## config.mk

```make
export PLATFORM = ihp-sg13g2
export DESIGN_NAME = jk_cmd_seq_flat
export DESIGN_NICKNAME = d
export VERILOG_FILES = /design/src/rtl/jk_cmd_seq_pkg.sv /design/src/rtl/jk_cmd_seq_if.sv /design/src/rtl/jk_cmd_fifo.sv /design/src/rtl/jk_cmd_seq.sv /design/src/flat_wrapper.sv
export SDC_FILE = /design/constraint.sdc
export NUM_CORES = 1
export LEC_CHECK = 0
export BUFFER_PORTS_ARGS = -buffer_cell sg13g2_buf_2
export CAP_MARGIN = 5
export CORE_MARGIN = 18
export CORE_UTILIZATION = 40
export DETAILED_ROUTE_END_ITERATION = 8
export SLEW_MARGIN = 40
export SYNTH_ARGS = -nofsm -noshare
export SYNTH_HDL_FRONTEND = slang
export SYNTH_SLANG_ARGS = --single-unit
```

## constraint.sdc

```tcl
create_clock -name clk -period 1.1 [get_ports clk]
set_input_delay 0.22 -clock clk [delete_from_list [all_inputs] [get_ports clk]]
set_output_delay 0.22 -clock clk [all_outputs]
set_load 0.005 [all_outputs]
```

## src/rtl/jk_cmd_seq_pkg.sv

```systemverilog
// Shared definitions for the JK command sequencer: op and state encodings
// plus the JK reference-model step used by the on-line checker.
package jk_cmd_seq_pkg;

    typedef enum logic [1:0] {
        OP_HOLD = 2'b00,
        OP_RST  = 2'b01,
        OP_SET  = 2'b10,
        OP_TGL  = 2'b11
    } jk_op_e;

    typedef enum logic {
        IDLE = 1'b0,
        RUN  = 1'b1
    } seq_state_e;

    // Returns {valid, q} after one edge with the given {j,k} applied.
    function automatic logic [1:0] model_step(input logic [1:0] op,
                                              input logic       q,
                                              input logic       v);
        logic [1:0] r;
        r = {v, q};
        case (jk_op_e'(op))
            OP_RST:  r = 2'b10;
            OP_SET:  r = 2'b11;
            OP_TGL:  r = {v, ~q};
            default: r = {v, q};
        endcase
        return r;
    endfunction

endpackage

```

## src/rtl/jk_cmd_seq_if.sv

```systemverilog
// Command channel into the JK sequencer: valid/ready handshake carrying op and length.
interface jk_cmd_seq_if #(
    parameter int LEN_W = 4
);
    logic             cmd_valid;
    logic             cmd_ready;
    logic [1:0]       cmd_op;
    logic [LEN_W-1:0] cmd_len;

    modport master (output cmd_valid, cmd_op, cmd_len, input cmd_ready);
    modport slave  (input cmd_valid, cmd_op, cmd_len, output cmd_ready);
endinterface

```

## src/rtl/jk_cmd_fifo.sv

```systemverilog
// Small synchronous FIFO for queued JK commands; wrapping pointers plus an
// explicit occupancy count so full/empty never alias.
module jk_cmd_fifo #(
    parameter int DEPTH = 4,
    parameter int WIDTH = 6
) (
    input  logic                   clk,
    input  logic                   rst,
    input  logic                   push,
    input  logic [WIDTH-1:0]       wdata,
    input  logic                   pop,
    output logic [WIDTH-1:0]       rdata,
    output logic                   full,
    output logic                   empty,
    output logic [$clog2(DEPTH):0] count
);

    localparam int PTR_W = $clog2(DEPTH);
    localparam int CNT_W = PTR_W + 1;

    logic [WIDTH-1:0] mem [DEPTH];
    logic [PTR_W-1:0] wr_ptr;
    logic [PTR_W-1:0] rd_ptr;
    logic             push_ok;
    logic             pop_ok;

    assign full    = (count == CNT_W'(DEPTH));
    assign empty   = (count == '0);
    assign push_ok = push && !full;
    assign pop_ok  = pop && !empty;
    assign rdata   = mem[rd_ptr];

    always_ff @(posedge clk) begin
        if (push_ok) begin
            mem[wr_ptr] <= wdata;
        end
    end

    always_ff @(posedge clk) begin
        if (rst) begin
            wr_ptr <= '0;
            rd_ptr <= '0;
            count  <= '0;
        end else begin
            if (push_ok) begin
                wr_ptr <= wr_ptr + PTR_W'(1);
            end
            if (pop_ok) begin
                rd_ptr <= rd_ptr + PTR_W'(1);
            end
            case ({push_ok, pop_ok})
                2'b10:   count <= count + CNT_W'(1);
                2'b01:   count <= count - CNT_W'(1);
                default: count <= count;
            endcase
        end
    end

endmodule

```

## src/rtl/jk_cmd_seq.sv

```systemverilog
// JK stimulus sequencer: drains queued commands onto registered j/k for len+1
// cycles each and checks the flip-flop's q against a cycle-accurate JK model.
//
// state | meaning
// IDLE  | j/k parked at 00, pops the FIFO head as soon as one is present
// RUN   | holding j/k for the current command, remain counts down to 0
module jk_cmd_seq
    import jk_cmd_seq_pkg::*;
#(
    parameter int DEPTH = 4,
    parameter int LEN_W = 4,
    parameter int ERR_W = 8
) (
    input  logic             clk,
    input  logic             rst,
    jk_cmd_seq_if.slave      cmd,
    output logic             j,
    output logic             k,
    input  logic             q_fb,
    output logic             busy,
    output logic             done,
    output logic             exp_q,
    output logic             exp_valid,
    output logic             err,
    output logic [ERR_W-1:0] err_cnt,
    input  logic             clr_err
);

    localparam int CNT_W = $clog2(DEPTH) + 1;
    localparam int FW    = 2 + LEN_W;

    logic             fifo_push;
    logic             fifo_pop;
    logic             fifo_full;
    logic             fifo_empty;
    logic [CNT_W-1:0] fifo_count;
    logic [FW-1:0]    fifo_head;
    logic [1:0]       head_op;
    logic [LEN_W-1:0] head_len;

    seq_state_e       state;
    seq_state_e       state_nxt;
    logic [1:0]       jk_drv;
    logic [1:0]       jk_nxt;
    logic [LEN_W-1:0] remain;
    logic [LEN_W-1:0] remain_nxt;
    logic             mismatch;

    assign cmd.cmd_ready = (fifo_count < CNT_W'(DEPTH));
    assign fifo_push     = cmd.cmd_valid && !fifo_full;

    jk_cmd_fifo #(
        .DEPTH (DEPTH),
        .WIDTH (FW)
    ) u_fifo (
        .clk   (clk),
        .rst   (rst),
        .push  (fifo_push),
        .wdata ({cmd.cmd_op, cmd.cmd_len}),
        .pop   (fifo_pop),
        .rdata (fifo_head),
        .full  (fifo_full),
        .empty (fifo_empty),
        .count (fifo_count)
    );

    assign head_op  = fifo_head[FW-1:LEN_W];
    assign head_len = fifo_head[LEN_W-1:0];

    always_comb begin
        state_nxt  = state;
        jk_nxt     = jk_drv;
        remain_nxt = remain;
        fifo_pop   = 1'b0;
        done       = 1'b0;
        case (state)
            IDLE: begin
                jk_nxt = OP_HOLD;
                if (!fifo_empty) begin
                    fifo_pop   = 1'b1;
                    jk_nxt     = head_op;
                    remain_nxt = head_len;
                    state_nxt  = RUN;
                end
            end
            RUN: begin
                if (remain != '0) begin
                    remain_nxt = remain - LEN_W'(1);
                end else begin
                    done = 1'b1;
                    // Chain straight into the next command so j/k never bubbles.
                    if (!fifo_empty) begin
                        fifo_pop   = 1'b1;
                        jk_nxt     = head_op;
                        remain_nxt = head_len;
                    end else begin
                        jk_nxt    = OP_HOLD;
                        state_nxt = IDLE;
                    end
                end
            end
            default: state_nxt = IDLE;
        endcase
    end

    always_ff @(posedge clk) begin
        if (rst) begin
            state  <= IDLE;
            jk_drv <= '0;
            remain <= '0;
        end else begin
            state  <= state_nxt;
            jk_drv <= jk_nxt;
            remain <= remain_nxt;
        end
    end

    assign j    = jk_drv[1];
    assign k    = jk_drv[0];
    assign busy = (state == RUN) || !fifo_empty;

    // The model sees the same registered j/k the flip-flop samples.
    always_ff @(posedge clk) begin
        if (rst) begin
            exp_q     <= 1'b0;
            exp_valid <= 1'b0;
        end else begin
            {exp_valid, exp_q} <= model_step(jk_drv, exp_q, exp_valid);
        end
    end

    assign mismatch = exp_valid && (q_fb != exp_q);

    always_ff @(posedge clk) begin
        if (rst) begin
            err     <= 1'b0;
            err_cnt <= '0;
        end else if (clr_err) begin
            err     <= 1'b0;
            err_cnt <= '0;
        end else if (mismatch) begin
            err <= 1'b1;
            if (err_cnt != '1) begin
                err_cnt <= err_cnt + ERR_W'(1);
            end
        end
    end

endmodule

```

## src/flat_wrapper.sv

```systemverilog
// flat-port wrapper written by rule: the top's interface ports become plain ports
module jk_cmd_seq_flat import jk_cmd_seq_pkg::*;
#(
    parameter int DEPTH = 4,
    parameter int LEN_W = 4,
    parameter int ERR_W = 8
)
  (clk, rst, j, k, q_fb, busy, done, exp_q, exp_valid, err, err_cnt, clr_err, cmd_cmd_valid, cmd_cmd_op, cmd_cmd_len, cmd_cmd_ready);
  jk_cmd_seq_if #(.LEN_W(LEN_W)) cmd_i ();
  input  logic clk;
  input  logic rst;
  output logic j;
  output logic k;
  input  logic q_fb;
  output logic busy;
  output logic done;
  output logic exp_q;
  output logic exp_valid;
  output logic err;
  output logic [ERR_W-1:0] err_cnt;
  input  logic clr_err;
  input wire logic [$bits(cmd_i.cmd_valid)-1:0] cmd_cmd_valid;
  input wire logic [$bits(cmd_i.cmd_op)-1:0] cmd_cmd_op;
  input wire logic [$bits(cmd_i.cmd_len)-1:0] cmd_cmd_len;
  output wire logic [$bits(cmd_i.cmd_ready)-1:0] cmd_cmd_ready;
  assign cmd_i.cmd_valid = cmd_cmd_valid;
  assign cmd_i.cmd_op = cmd_cmd_op;
  assign cmd_i.cmd_len = cmd_cmd_len;
  assign cmd_cmd_ready = cmd_i.cmd_ready;
  jk_cmd_seq #(.DEPTH(DEPTH), .LEN_W(LEN_W), .ERR_W(ERR_W)) u_core (.clk(clk), .rst(rst), .cmd(cmd_i), .j(j), .k(k), .q_fb(q_fb), .busy(busy), .done(done), .exp_q(exp_q), .exp_valid(exp_valid), .err(err), .err_cnt(err_cnt), .clr_err(clr_err));
endmodule
```

# Yosys cells after proc, flatten, opt, wreduce, memory -nomap -nowiden
# Memories as Yosys holds them, arrays and structs flattened. A register that Yosys moved wholly into a read port is not among the register bits.
# Index checks and enable logic that the tools add are counted.
[classes]
n_addsub = 6
order_cmp = 1
n_eq_ne = 9
mux = 19
n_bitwise = 3
reduce_logical = 15
[op_table]
columns = ["op", "count"]
rows = [
  ["$add 8x1->8 const B", 1],
  ["$mux 2", 4],
  ["$mux 4", 2],
  ["$ne 8x8->1 const B", 1],
  ["$pmux 4 s2", 1],
  ["$mux 1", 7],
  ["$eq 2x2->1 const B", 3],
  ["$pmux 2 s3", 1],
  ["$pmux 3 s2", 1],
  ["$add 2x1->2 const B", 2],
  ["$eq 2x1->1 const B", 2],
  ["$logic_and 1x1->1", 4],
  ["$pmux 1 s2", 2],
  ["$pmux 2 s2", 1],
  ["$reduce_and 2->1", 2],
  ["$reduce_bool 2->1", 2],
  ["$reduce_bool 4->1", 1],
  ["$sub 4x1->4 const B", 1],
  ["$add 3x1->3 const B", 1],
  ["$eq 3x3->1 const B", 1],
  ["$logic_not 3->1", 1],
  ["$lt 3x3->1 const B", 1],
  ["$not 1->1", 3],
  ["$reduce_bool 3->1", 1],
  ["other kinds (6)", 7],
]
[totals]
register_bits = 25
ramBits = 24
inputBits = 11
out_inout_bits = 16
word_cells = 64
memories = 1
[memory_table]
columns = ["memory", "depth", "word_bits", "read_ports", "rd_ports_with_merged_regs", "wr", "line_no", "text"]
rows = [
  ["u_core.u_fifo.mem", 4, 6, 1, 1, 1, "jk_cmd_fifo.sv:21", "logic [WIDTH-1:0] mem [DEPTH];"],
]

# Logic depth before layout (Yosys ltp)
# Gate-level depths: netlist of run 1.
[logic_depth]
depth_word = 7
depth_mapped = 5
depth_no_buf = 4

# Modules after synthesis
# Synthesis of run 1 repeated with hierarchy kept, for this count alone.
[unflattened]
hier_cells = 230
area_unflattened_um2 = 4615.7
[modules_own_cells]
columns = ["module", "instances", "cells_each", "area_each_um2", "seq_area_each_um2"]
rows = [
  ["jk_cmd_fifo", 1, 115, 2843.2, 1616.6],
  ["jk_cmd_seq", 1, 115, 1772.6, 881.8],
]

# Worst setup path before layout of run 1
# Ideal clock, no wire load.
[synth_path]
path_type = "register to register"
startpoint = "register u_core.u_fifo.count[2]"
endpoint = "memory u_core.u_fifo.mem[3][0]"
t_arrival_ps = 852
t_required_ps = 978
slack_ps = 126
path_stages_with_launch = 6
path_buffers = 1
period_less_slack_ps = 974
path_cell_list = "dfrbpq_1 -> nand2b_1 -> o21ai_1 -> or2_1 -> buf_4 -> mux2_1"
[synth_between]
elab_chain_len = 6
[synth_lines]
columns = ["element", "line_no", "text"]
rows = [
  ["start: declaration", "jk_cmd_fifo.sv:15", "output logic [$clog2(DEPTH):0] count"],
  ["start signal: assignment", "jk_cmd_fifo.sv:52", "2'b10: count <= count + CNT_W'(1);"],
  ["start signal: assignment", "jk_cmd_fifo.sv:53", "2'b01: count <= count - CNT_W'(1);"],
  ["start signal: assignment", "jk_cmd_fifo.sv:54", "default: count <= count;"],
  ["$eq 3x3->1 *", "jk_cmd_fifo.sv:27", "assign full = (count == CNT_W'(DEPTH));"],
  ["$logic_not 1->1 *", "jk_cmd_fifo.sv:29, jk_cmd_seq.sv:50", ""],
  ["$logic_and 1x1->1", "jk_cmd_seq.sv:50", "assign fifo_push = cmd.cmd_valid && !fifo_full;"],
  ["$logic_and 1x1->1 *", "jk_cmd_fifo.sv:29", "assign push_ok = push && !full;"],
  ["$mux 1 *", "jk_cmd_fifo.sv:34", "if (push_ok) begin"],
  ["$mux 1 (not written as such) *", "jk_cmd_fifo.sv:35", "mem[wr_ptr] <= wdata;"],
  ["end: declaration", "jk_cmd_fifo.sv:21", ""],
]
# Mark *: on every way between the ends. The rest lies on a longest branch, timed or not.

# Worst setup path in the final report of run 1
[layout_path]
startpoint = "register u_core.state"
endpoint = "output port done"
[layout_between]
elab_chain_len = 1
[layout_lines]
columns = ["element", "line_no", "text"]
rows = [
  ["start: declaration", "jk_cmd_seq.sv:41", "seq_state_e state;"],
  ["start signal: assignment", "jk_cmd_seq.sv:112", "state <= state_nxt;"],
  ["$mux 1", "jk_cmd_seq.sv:76", "case (state)"],
  ["end: declaration", "flat_wrapper.sv:16", "output logic done;"],
]
# No other way between the ends.

==> impl_metrics.yaml, run 1 <==
timing:
  post-route-period-util_pct: 94.4
  fin_skew_ps: 6.34
  slew_viol_final: 0
  drv_fanout: 0
  period_needed_ps: 1040
  relSlewSlack_pct: 88.7
  hold_ws_ps: 132
  finalSetupViolCount: 0
  tns_ps: 0
  fmax_mhz: 963
  tightestPinTransition_ps: 283
  hold_viol: 0
  rsz0062_at_grt: "true"
cells_and_area:
  multi_input_area_um2: 1870
  final_cells: 331
  area_growth_syn_to_layout_pct: 21.9
  num_antenna_cells: 0
  nets: 339
  register_area_um2: 2510
  postLayoutCellArea_um2: 5510
  drive_gt1_share_pct: 18.7
  fillers: 632
worst_hold_path:
  min_from: "rst"
  worst_hold_path.endpoint: "u_core.u_fifo.count[1]$_SDFFE_PP0P_"
  hp-class: "input port to flip-flop"
  holdPathStages: 2
setup_path:
  crit_path_max_incr_delay_ps: 230
  critical-path-slowest-cell: "dfrbpq_2"
  cp_common_cell: "buf_2"
  cp.buffers_inverters: 3
  startpoint_type: "flip-flop"
  worstReg2RegEnd: "u_core.u_fifo.rd_ptr[1]$_SDFFE_PP0P_"
  reg2reg_depth: 5
  crit_family: "buffers and inverters"
  rrSetupSlack_ps: 60
  cp_cell_sequence: "inv_1 > buf_2 > nor2_2 > buf_2"
  required_ps: 880
  arrival_ps: 820
  path_max_fanout: 6
  criticalPathCategory: "flip-flop to primary output"
  end_kind: "primary output"
  r2r-start: "u_core.remain[0]$_SDFF_PP0_"
power_and_ir_drop:
  irDropWorstVdd_mv: 5.53
  p_leak_nw: 355
  fin_total_pwr_mw: 4.54
  power.density_nw_per_um2: 823
job:
  maxCapViolations: 0
drt:
  drt_iter0_drc: 124
  wirelength_um: 7150
  drc: 0
  first_pass_iters: 4
  routed_via_density: 5.50
  post_drt_wl_per_cell_um: 21.6
  drtAntennaViolNets: 0
  num_vias: 1820
floorplan:
  start_util_pct: 41.8
  die_y_um: 142
  fp.coreArea_um2: 10800
  row_count: 27
  nWellTaps: 0
  num_io_pins: 27
  die_w_um: 142
  dieArea_um2: 20300
logic_synthesis:
  synth_common_cells: "51 x dfrbpq_1, 26 x mux2_1, 16 x nor2_1"
  synth_ff_type: "dfrbpq_1"
  yosysWarnings: 1
  synth_top_area_share_pct: 55.2
  yosysMostFrequentCell: "dfrbpq_1"
  yosysTopAreaCell: "dfrbpq_1"
  synth_area_per_cell_um2: 21.1
  netlist_instances: 214
  synth_area_um2: 4520
  ys_types: 38
  ys_ff_latch: 51
  synth_seq_area_share_pct: 55.2
  synth.area.top_cells: "dfrbpq_1 55%, mux2_1 10%, mux4_1 5.1%"
clocking:
  cts.reportedPaths.clkPinSlew_ps: 50
  insertion_delay_ps: 240
  cts_hold_buf: 0
  cts_tree: "done"
  clock-sinks: 51
  clockRootBuffer: "buf_4"
  cts_max_path_buffers: 2
  cts_max_level: 3
  numCtsBuffers: 9
place:
  post-dp-hpwl_um: 5300
  port_buffers: 26
  gp_congestion: 0.454
  place_area_um2: 5210
  dpl.cell_count: 303
global_route:
  grt_antenna_before_repair: 0
  gr-usage-all-layers_pct: 5.18
  grt-ovfl-total: 0
  grt_pass1_wl_um: 11500
  grt_pass1_vias: 1868
  grt_max_degree: 9
status:
  status: "complete, no violations"
## metrics by stage
step / setup WS [ps] / utilization, %
after floorplan: 126 / -
after global placement: 65.3 / 48.1
after detailed placement: 35.6 / 48.1
after CTS: 16.1 / 49.7
after global routing: -12.4 / 50.9
final: 62.0 / 50.9
## timing repair
action	in CTS	in global routing
resized for setup	4	8
pin swaps	2	8
setup buffers	2	14
endpoints found under the setup margin	2	28
## area by class of cell
type | instances | share of cell area, %
clock inverters | 5 | 0.494
clock buffers | 9 | 2.37
inverters | 11 | 1.09
repair buffers | 62 | 9.97
flip-flops and latches | 51 | 45.5
tie cells | 51 | 6.71
multi-input cells | 142 | 33.9
## flip-flops by register name (all words and copies together) (netlist names), 2 cells and up, named ones only
register / cells
u_core.u_fifo.mem: 24
u_core.err_cnt: 8
u_core.remain: 4
u_core.u_fifo.count: 3
u_core.jk_drv: 2
u_core.u_fifo.rd_ptr: 2
u_core.u_fifo.wr_ptr: 2
## per-layer routing
layer   GRT usage, %  wire length [um]  vias to the layer above  part of all wire (%)
Metal5             0                 0                        -                     0
Metal4        0.0461               169                        0                   2.4
Metal3          8.16              3220                       33                    45
Metal2          13.1              3770                      791                    53
Metal1             -                 -                      996                     -
## worst reg2reg max path, delay by kind of cell, from the launching register on
kind / cells / stage delay [ps]
flip-flops: 1 / 200
buffers and inverters: 1 / 100
AO/OA/AOI/OAI: 1 / 160
AND/OR/NAND/NOR: 2 / 320
multiplexers: 1 / 140
## power breakdown
group	switching [mW]	internal, mW
sequential	0.131	2.97
clock	0.412	0.315
combinational	0.287	0.417
## layout by cell type (no fill, tap or decap), types with 5 or more instances in the layout
cell	count
dfrbpq_1	46
buf_2	33
nand2b_1	6
and4_1	5
mux2_1	26
tiehi	51
xnor2_1	6
mux4_1	6
buf_4	10
a21oi_1	14
nand2_1	6
o21ai_1	9
nor2_1	15
dfrbpq_2	5
inv_1	16
buf_1	26
## worst max-delay path by stage
stage,to,cells past startpoint,startpoint
after global routing,done,3,u_core.remain[0]$_SDFF_PP0_
after CTS,u_core.u_fifo.mem[3][5]$_DFFE_PP_,4,u_core.u_fifo.count[2]$_SDFFE_PP0P_
after global placement,u_core.u_fifo.mem[3][4]$_DFFE_PP_,4,u_core.u_fifo.count[2]$_SDFFE_PP0P_
after floorplan,u_core.u_fifo.mem[3][0]$_DFFE_PP_,5,u_core.u_fifo.count[2]$_SDFFE_PP0P_
after detailed placement,u_core.u_fifo.mem[3][5]$_DFFE_PP_,4,u_core.u_fifo.count[2]$_SDFFE_PP0P_
final,done,4,u_core.state$_SDFF_PP0_
## cell families (layout without fill, tap and decap cells)
group / count (synthesis) / after routing / share of synthesized area, %
AOI/OAI and AO/OA: 35 / 35 / 8.02
xor gates and xnor gates: 8 / 8 / 2.57
buffers and inverters: 20 / 87 / 3.49
DFF: 51 / 51 / 55.2
muxes: 32 / 32 / 15.5
other: 1 / 51 / 0.160
and+or+nand+nor: 67 / 67 / 15.0
Power figures use the tool's default switching activity.
==> inputs of run 2 (changes only) <==
--- a/config.mk
+++ b/config.mk
@@ -5,11 +5,12 @@
 export SDC_FILE = /design/constraint.sdc
 export NUM_CORES = 1
 export LEC_CHECK = 0
-export BUFFER_PORTS_ARGS = -buffer_cell sg13g2_buf_2
+export BUFFER_PORTS_ARGS = -buffer_cell sg13g2_buf_4
 export CAP_MARGIN = 5
 export CORE_MARGIN = 18
 export CORE_UTILIZATION = 40
 export DETAILED_ROUTE_END_ITERATION = 8
+export GPL_TIMING_DRIVEN = 0
 export SLEW_MARGIN = 40
 export SYNTH_ARGS = -nofsm -noshare
 export SYNTH_HDL_FRONTEND = slang
==> impl_metrics.yaml, run 2 (synthesis results as in run 1) <==
floorplan:
  die_w_um: 142
  die_y_um: 142
  dieArea_um2: 20300
  start_util_pct: 41.8
  fp.coreArea_um2: 10800
  row_count: 27
  num_io_pins: 27
  nWellTaps: 0
clocking:
  clock-sinks: 51
  cts.reportedPaths.clkPinSlew_ps: 50
  clockRootBuffer: "buf_4"
  numCtsBuffers: 9
  cts_hold_buf: 0
  cts_max_path_buffers: 2
  cts_tree: "done"
  insertion_delay_ps: 230
  cts_max_level: 3
cells_and_area:
  reg.largest.list: "u_core.u_fifo.mem x24, u_core.err_cnt x8, u_core.remain x4"
  max_flop_register: "u_core.u_fifo.mem"
  nets: 338
  largest_register_ffs: 24
  num_antenna_cells: 0
  final_cell_mix: "51 x tiehi, 47 x dfrbpq_1, 36 x buf_4"
  final_cells: 330
  layout_commonest_cell: "tiehi"
  area_growth_syn_to_layout_pct: 25.3
  fillers: 610
  drive_gt1_share_pct: 17.3
drt:
  routed_via_density: 5.58
  post_drt_wl_per_cell_um: 22.3
  drt_iter0_drc: 161
  drtAntennaViolNets: 0
  num_vias: 1841
  wirelength_um: 7350
  drc: 0
  first_pass_iters: 4
timing:
  tns_ps: 0
  slew_viol_final: 0
  period_needed_ps: 1100
  tightestPinTransition_ps: 284
  finalSetupViolCount: 0
  drv_fanout: 0
  setup_slack_ps: 1.24
  fin_skew_ps: 3.99
  hold_viol: 0
  post-route-period-util_pct: 99.9
  rsz0062_at_grt: "true"
  relSlewSlack_pct: 88.7
  fmax_mhz: 910
  hold_ws_ps: 187
place:
  dpl.cell_count: 294
  port_buffers: 25
  dp_slack_ps: -152
  post-dp-hpwl_um: 5170
  gp_congestion: 0.460
power_and_ir_drop:
  p_leak_nw: 351
  power.density_nw_per_um2: 800
  irDropWorstVdd_mv: 9.57
status:
  status: "complete, no violations"
worst_hold_path:
  holdPathStages: 2
  hp-class: "input port to flip-flop"
setup_path:
  crit_path_max_incr_delay_ps: 260
  required_ps: 1200
  cp_common_cell: "buf_1"
  cp_cell_sequence: "or4_1 > buf_1 > a21oi_2 > buf_1 > a22oi_1 > a21oi_1"
  reg2reg_depth: 6
  end_kind: "flip-flop"
  startpoint_type: "flip-flop"
  criticalPathCategory: "flip-flop to flip-flop"
  critical-path-slowest-cell: "or4_1"
  arrival_ps: 1200
  path_max_fanout: 6
global_route:
  gr-usage-all-layers_pct: 5.04
  grt_max_degree: 9
  grt_antenna_before_repair: 0
  grt-ovfl-total: 0
  grt_pass1_vias: 1836
  grt_pass1_wl_um: 11300
job:
  maxCapViolations: 0
-- run 2: changes by cell type in the layout (fill, tap and decap cells not counted), sizes merged --
cell,delta
buf,-1
-- run 2: area by class of cell --
class	instances	area (um^2)	share of cell area, %
clock inverters	5	27.2	0.480
inverters	11	59.9	1.06
flip-flops and latches	51	2510	44.2
multi-input cells	142	1860	32.9
repair buffers	52	611	10.8
tie cells	51	370	6.53
plain buffers	9	98.0	1.73
clock buffers	9	131	2.31
-- run 2: critical path, delay by kind of cell, from the launching register on --
family | cells | cell delay, ps
AOI/OAI and AO/OA | 3 | 290
buffers and inverters | 2 | 210
DFF | 1 | 210
and+or+nand+nor | 1 | 260
-- run 2: where the power goes --
group          internal [mW]  switching (mW)  total, mW
clock                  0.315           0.396      0.712
sequential              2.97           0.136       3.11
combinational          0.419           0.292      0.711
-- run 2: stage by stage --
| step | util [%] | power [mW] | instance area, um^2 |
|---|---|---|---|
| floorplan | - | 3.58 | 4890 |
| global placement | 48.5 | 3.75 | 5250 |
| detailed placement | 48.8 | 3.77 | 5290 |
| CTS | 51.5 | 4.53 | 5570 |
| global route | 52.3 | 4.72 | 5670 |
| finish | 52.3 | 4.53 | 5670 |
-- run 2: path summary, 6_finish.rpt --
check                           slack, ps                   startpoint                                end
worst max register to register          1  u_core.remain[1]$_SDFF_PP0_        u_core.remain[1]$_SDFF_PP0_
worst min-delay path                  190               cmd_cmd_len[2]  u_core.u_fifo.mem[2][2]$_DFFE_PP_
worst min register to register        290      u_core.err$_SDFFE_PP0P_            u_core.err$_SDFFE_PP0P_
worst max-delay path                    1  u_core.remain[1]$_SDFF_PP0_        u_core.remain[1]$_SDFF_PP0_
-- run 2: routing by layer --
metal / part of all wire (%) / global-route usage (%) / vias up / routed length, um
Metal1: - / - / 991 / -
Metal2: 56 / 12.9 / 824 / 4080
Metal3: 43 / 7.84 / 26 / 3190
Metal4: 0.94 / 0 / 0 / 69
Metal5: 0 / 0 / - / 0
-- run 2: what timing repair did --
action / in CTS / in global routing
gates cloned: 0 / 0
resized for setup: 4 / 4
pin swaps: 5 / 6
setup buffers: 12 / 10
setup endpoints to repair: 29 / 39
==> inputs of run 3 (changes only) <==
--- a/config.mk
+++ b/config.mk
@@ -8,10 +8,11 @@
 export BUFFER_PORTS_ARGS = -buffer_cell sg13g2_buf_4
 export CAP_MARGIN = 5
 export CORE_MARGIN = 18
-export CORE_UTILIZATION = 40
+export CORE_UTILIZATION = 44
 export DETAILED_ROUTE_END_ITERATION = 8
 export GPL_TIMING_DRIVEN = 0
 export SLEW_MARGIN = 40
 export SYNTH_ARGS = -nofsm -noshare
 export SYNTH_HDL_FRONTEND = slang
+export SYNTH_HIERARCHICAL = 1
 export SYNTH_SLANG_ARGS = --single-unit
==> impl_metrics.yaml, run 3 <==
global_route:
  grt-ovfl-total: 0
  grt_antenna_before_repair: 0
  grt_max_degree: 9
  grt_pass1_vias: 1989
  gr-usage-all-layers_pct: 5.69
  grt_pass1_wl_um: 12300
setup_path:
  rrSetupSlack_ps: -140
  required_ps: 1220
  cp_common_cell: "buf_8"
  end_kind: "flip-flop"
  startpoint_type: "flip-flop"
  cp_cell_sequence: "buf_8 > nand2b_2 > nor2_2 > nor2b_2 > buf_8 > o21ai_1 > buf_4 > nor3_2 > buf_2 > mux2_1"
  criticalPathCategory: "flip-flop to flip-flop"
  crit_path_max_incr_delay_ps: 210
  critical-path-slowest-cell: "dfrbpq_2"
  path_max_fanout: 3
  arrival_ps: 1350
floorplan:
  fp.coreArea_um2: 10000
  dieArea_um2: 19200
  die_w_um: 138
  die_y_um: 138
  num_io_pins: 27
  start_util_pct: 46.2
  nWellTaps: 0
  row_count: 26
logic_synthesis:
  synth.area.top_cells: "dfrbpq_1 54%, mux2_1 11%, mux4_1 5.0%"
  synth_area_per_cell_um2: 20.1
  yosysMostFrequentCell: "dfrbpq_1"
  synth_area_um2: 4620
  yosysWarnings: 5
  synth_seq_area_share_pct: 54.1
  ys_ff_latch: 51
  synth_common_cells: "51 x dfrbpq_1, 27 x mux2_1, 17 x nor2_1"
  yosysTopAreaCell: "dfrbpq_1"
  synth_top_area_share_pct: 54.1
  netlist_instances: 230
  ys_types: 35
  synth_ff_type: "dfrbpq_1"
place:
  port_buffers: 26
  gp_congestion: 0.464
  post-dp-hpwl_um: 5040
  dp_slack_ps: -590
drt:
  drtAntennaViolNets: 0
  routed_via_density: 5.24
  post_drt_wl_per_cell_um: 21.0
  drc: 0
  num_vias: 1891
  first_pass_iters: 4
  drt_iter0_drc: 98
  wirelength_um: 7590
clocking:
  cts.reportedPaths.clkPinSlew_ps: 50
  cts_max_level: 3
  cts_max_path_buffers: 2
  clock-sinks: 51
  clockRootBuffer: "buf_4"
  cts_tree: "done"
  numCtsBuffers: 9
  insertion_delay_ps: 230
worst_hold_path:
  hp-class: "input port to flip-flop"
timing:
  hold_viol: 0
  period_needed_ps: 1240
  slew_viol_final: 0
  fmax_mhz: 808
  post-route-period-util_pct: 113
  drv_fanout: 0
  setup_slack_ps: -138
  rsz0062_at_grt: "true"
  tightestPinTransition_ps: 291
  fin_skew_ps: 6.84
  finalSetupViolCount: 30
  relSlewSlack_pct: 88.4
cells_and_area:
  layout_commonest_cell: "tiehi"
  fillers: 516
  register_area_um2: 2510
  final_cell_mix: "51 x tiehi, 42 x dfrbpq_1, 38 x buf_4"
  num_antenna_cells: 0
  largest_register_ffs: 24
  reg.largest.list: "u_core/u_fifo/mem x24, u_core/err_cnt x8, u_core/remain x4"
  final_util_pct: 60.6
  max_flop_register: "u_core/u_fifo/mem"
  multi_input_area_um2: 1980
  drive_gt1_share_pct: 24.4
  area_growth_syn_to_layout_pct: 31.3
  nets: 369
job:
  maxCapViolations: 0
power_and_ir_drop:
  p_leak_nw: 286
  irDropWorstVdd_mv: 6.94
  power.density_nw_per_um2: 761
status:
  violations: "negative setup slack"
  status: "finished with violations"
run 3: cell types whose count changed in the layout (fill, tap and decap cells not counted), moves of 4 or more:
cell / change
dfrbpq_1: -5
a221oi_1: -4
nand2_1: +5
and2_1: +5
o21ai_1: +4
dfrbpq_2: +5
buf_1: +6
buf_8: +7
run 3: final timing paths:
path / start / end / cells past startpoint
worst max-delay path: u_core/u_fifo/count[0]$_SDFFE_PP0P_ / u_core/u_fifo/mem[2][5]$_DFFE_PP_ / 10
worst min-delay path: rst / u_core/u_fifo/count[0]$_SDFFE_PP0P_ / 2
worst max register to register: u_core/u_fifo/count[0]$_SDFFE_PP0P_ / u_core/u_fifo/mem[2][5]$_DFFE_PP_ / 10
worst min register to register: u_core/u_fifo/mem[3][1]$_DFFE_PP_ / u_core/u_fifo/mem[3][1]$_DFFE_PP_ / 1
run 3: worst max-delay path, delay by kind of cell (launching register included):
kind / cells / cell delay (ps)
DFF: 1 / 210
and+or+nand+nor: 4 / 290
AOI/OAI and AO/OA: 1 / 60
buffers and inverters: 4 / 400
muxes: 1 / 160
run 3: layout make-up:
cell class | count | share of cell area, %
clock inverters | 5 | 0.449
tie cells | 51 | 6.11
plain buffers | 4 | 1.02
repair buffers | 73 | 14.8
multi-input cells | 155 | 32.7
flip-flops and latches | 51 | 41.5
inverters | 13 | 1.38
clock buffers | 9 | 2.16
run 3: metal layers:
layer	up-vias	GRT usage (%)	wire [um]
Metal1	1057	-	-
Metal5	-	0	6
Metal3	20	9.27	3410
Metal2	812	14.1	4090
Metal4	2	0	83
run 3: logic make-up (layout without fill, tap and decap cells):
logic type | Yosys count | after routing | share of synthesized area (%)
DFF | 51 | 51 | 54.1
muxes | 33 | 33 | 15.6
AOI/OAI and AO/OA | 34 | 34 | 6.99
xor gates and xnor gates | 7 | 7 | 2.20
other | 2 | 51 | 0.314
buffers and inverters | 22 | 104 | 4.32
and+or+nand+nor | 81 | 81 | 16.5
run 3: power by group:
group	internal, mW	switching (mW)
Clock	0.316	0.419
Combinational	0.471	0.280
Sequential	2.98	0.149
Total	3.76	0.848
run 3: metrics by stage:
step	area, um^2	cells	setup TNS (ps)	total power, mW	hold slack (ps)
floorplan	5030	279	-868	3.59	273
global placement	5410	305	-5690	3.76	309
finish	6060	361	-2450	4.61	118
detailed placement	5460	312	-15410	3.78	311
global route	6060	361	-4920	4.82	91.1
CTS	5990	352	-3620	4.62	109
run 3: what timing repair did:
action                     in CTS  in global routing
pin swaps                      12                 13
setup endpoints to repair      39                 45
hold buffers                    0                  0
setup buffers                  32                 12
resized for setup              28                 14
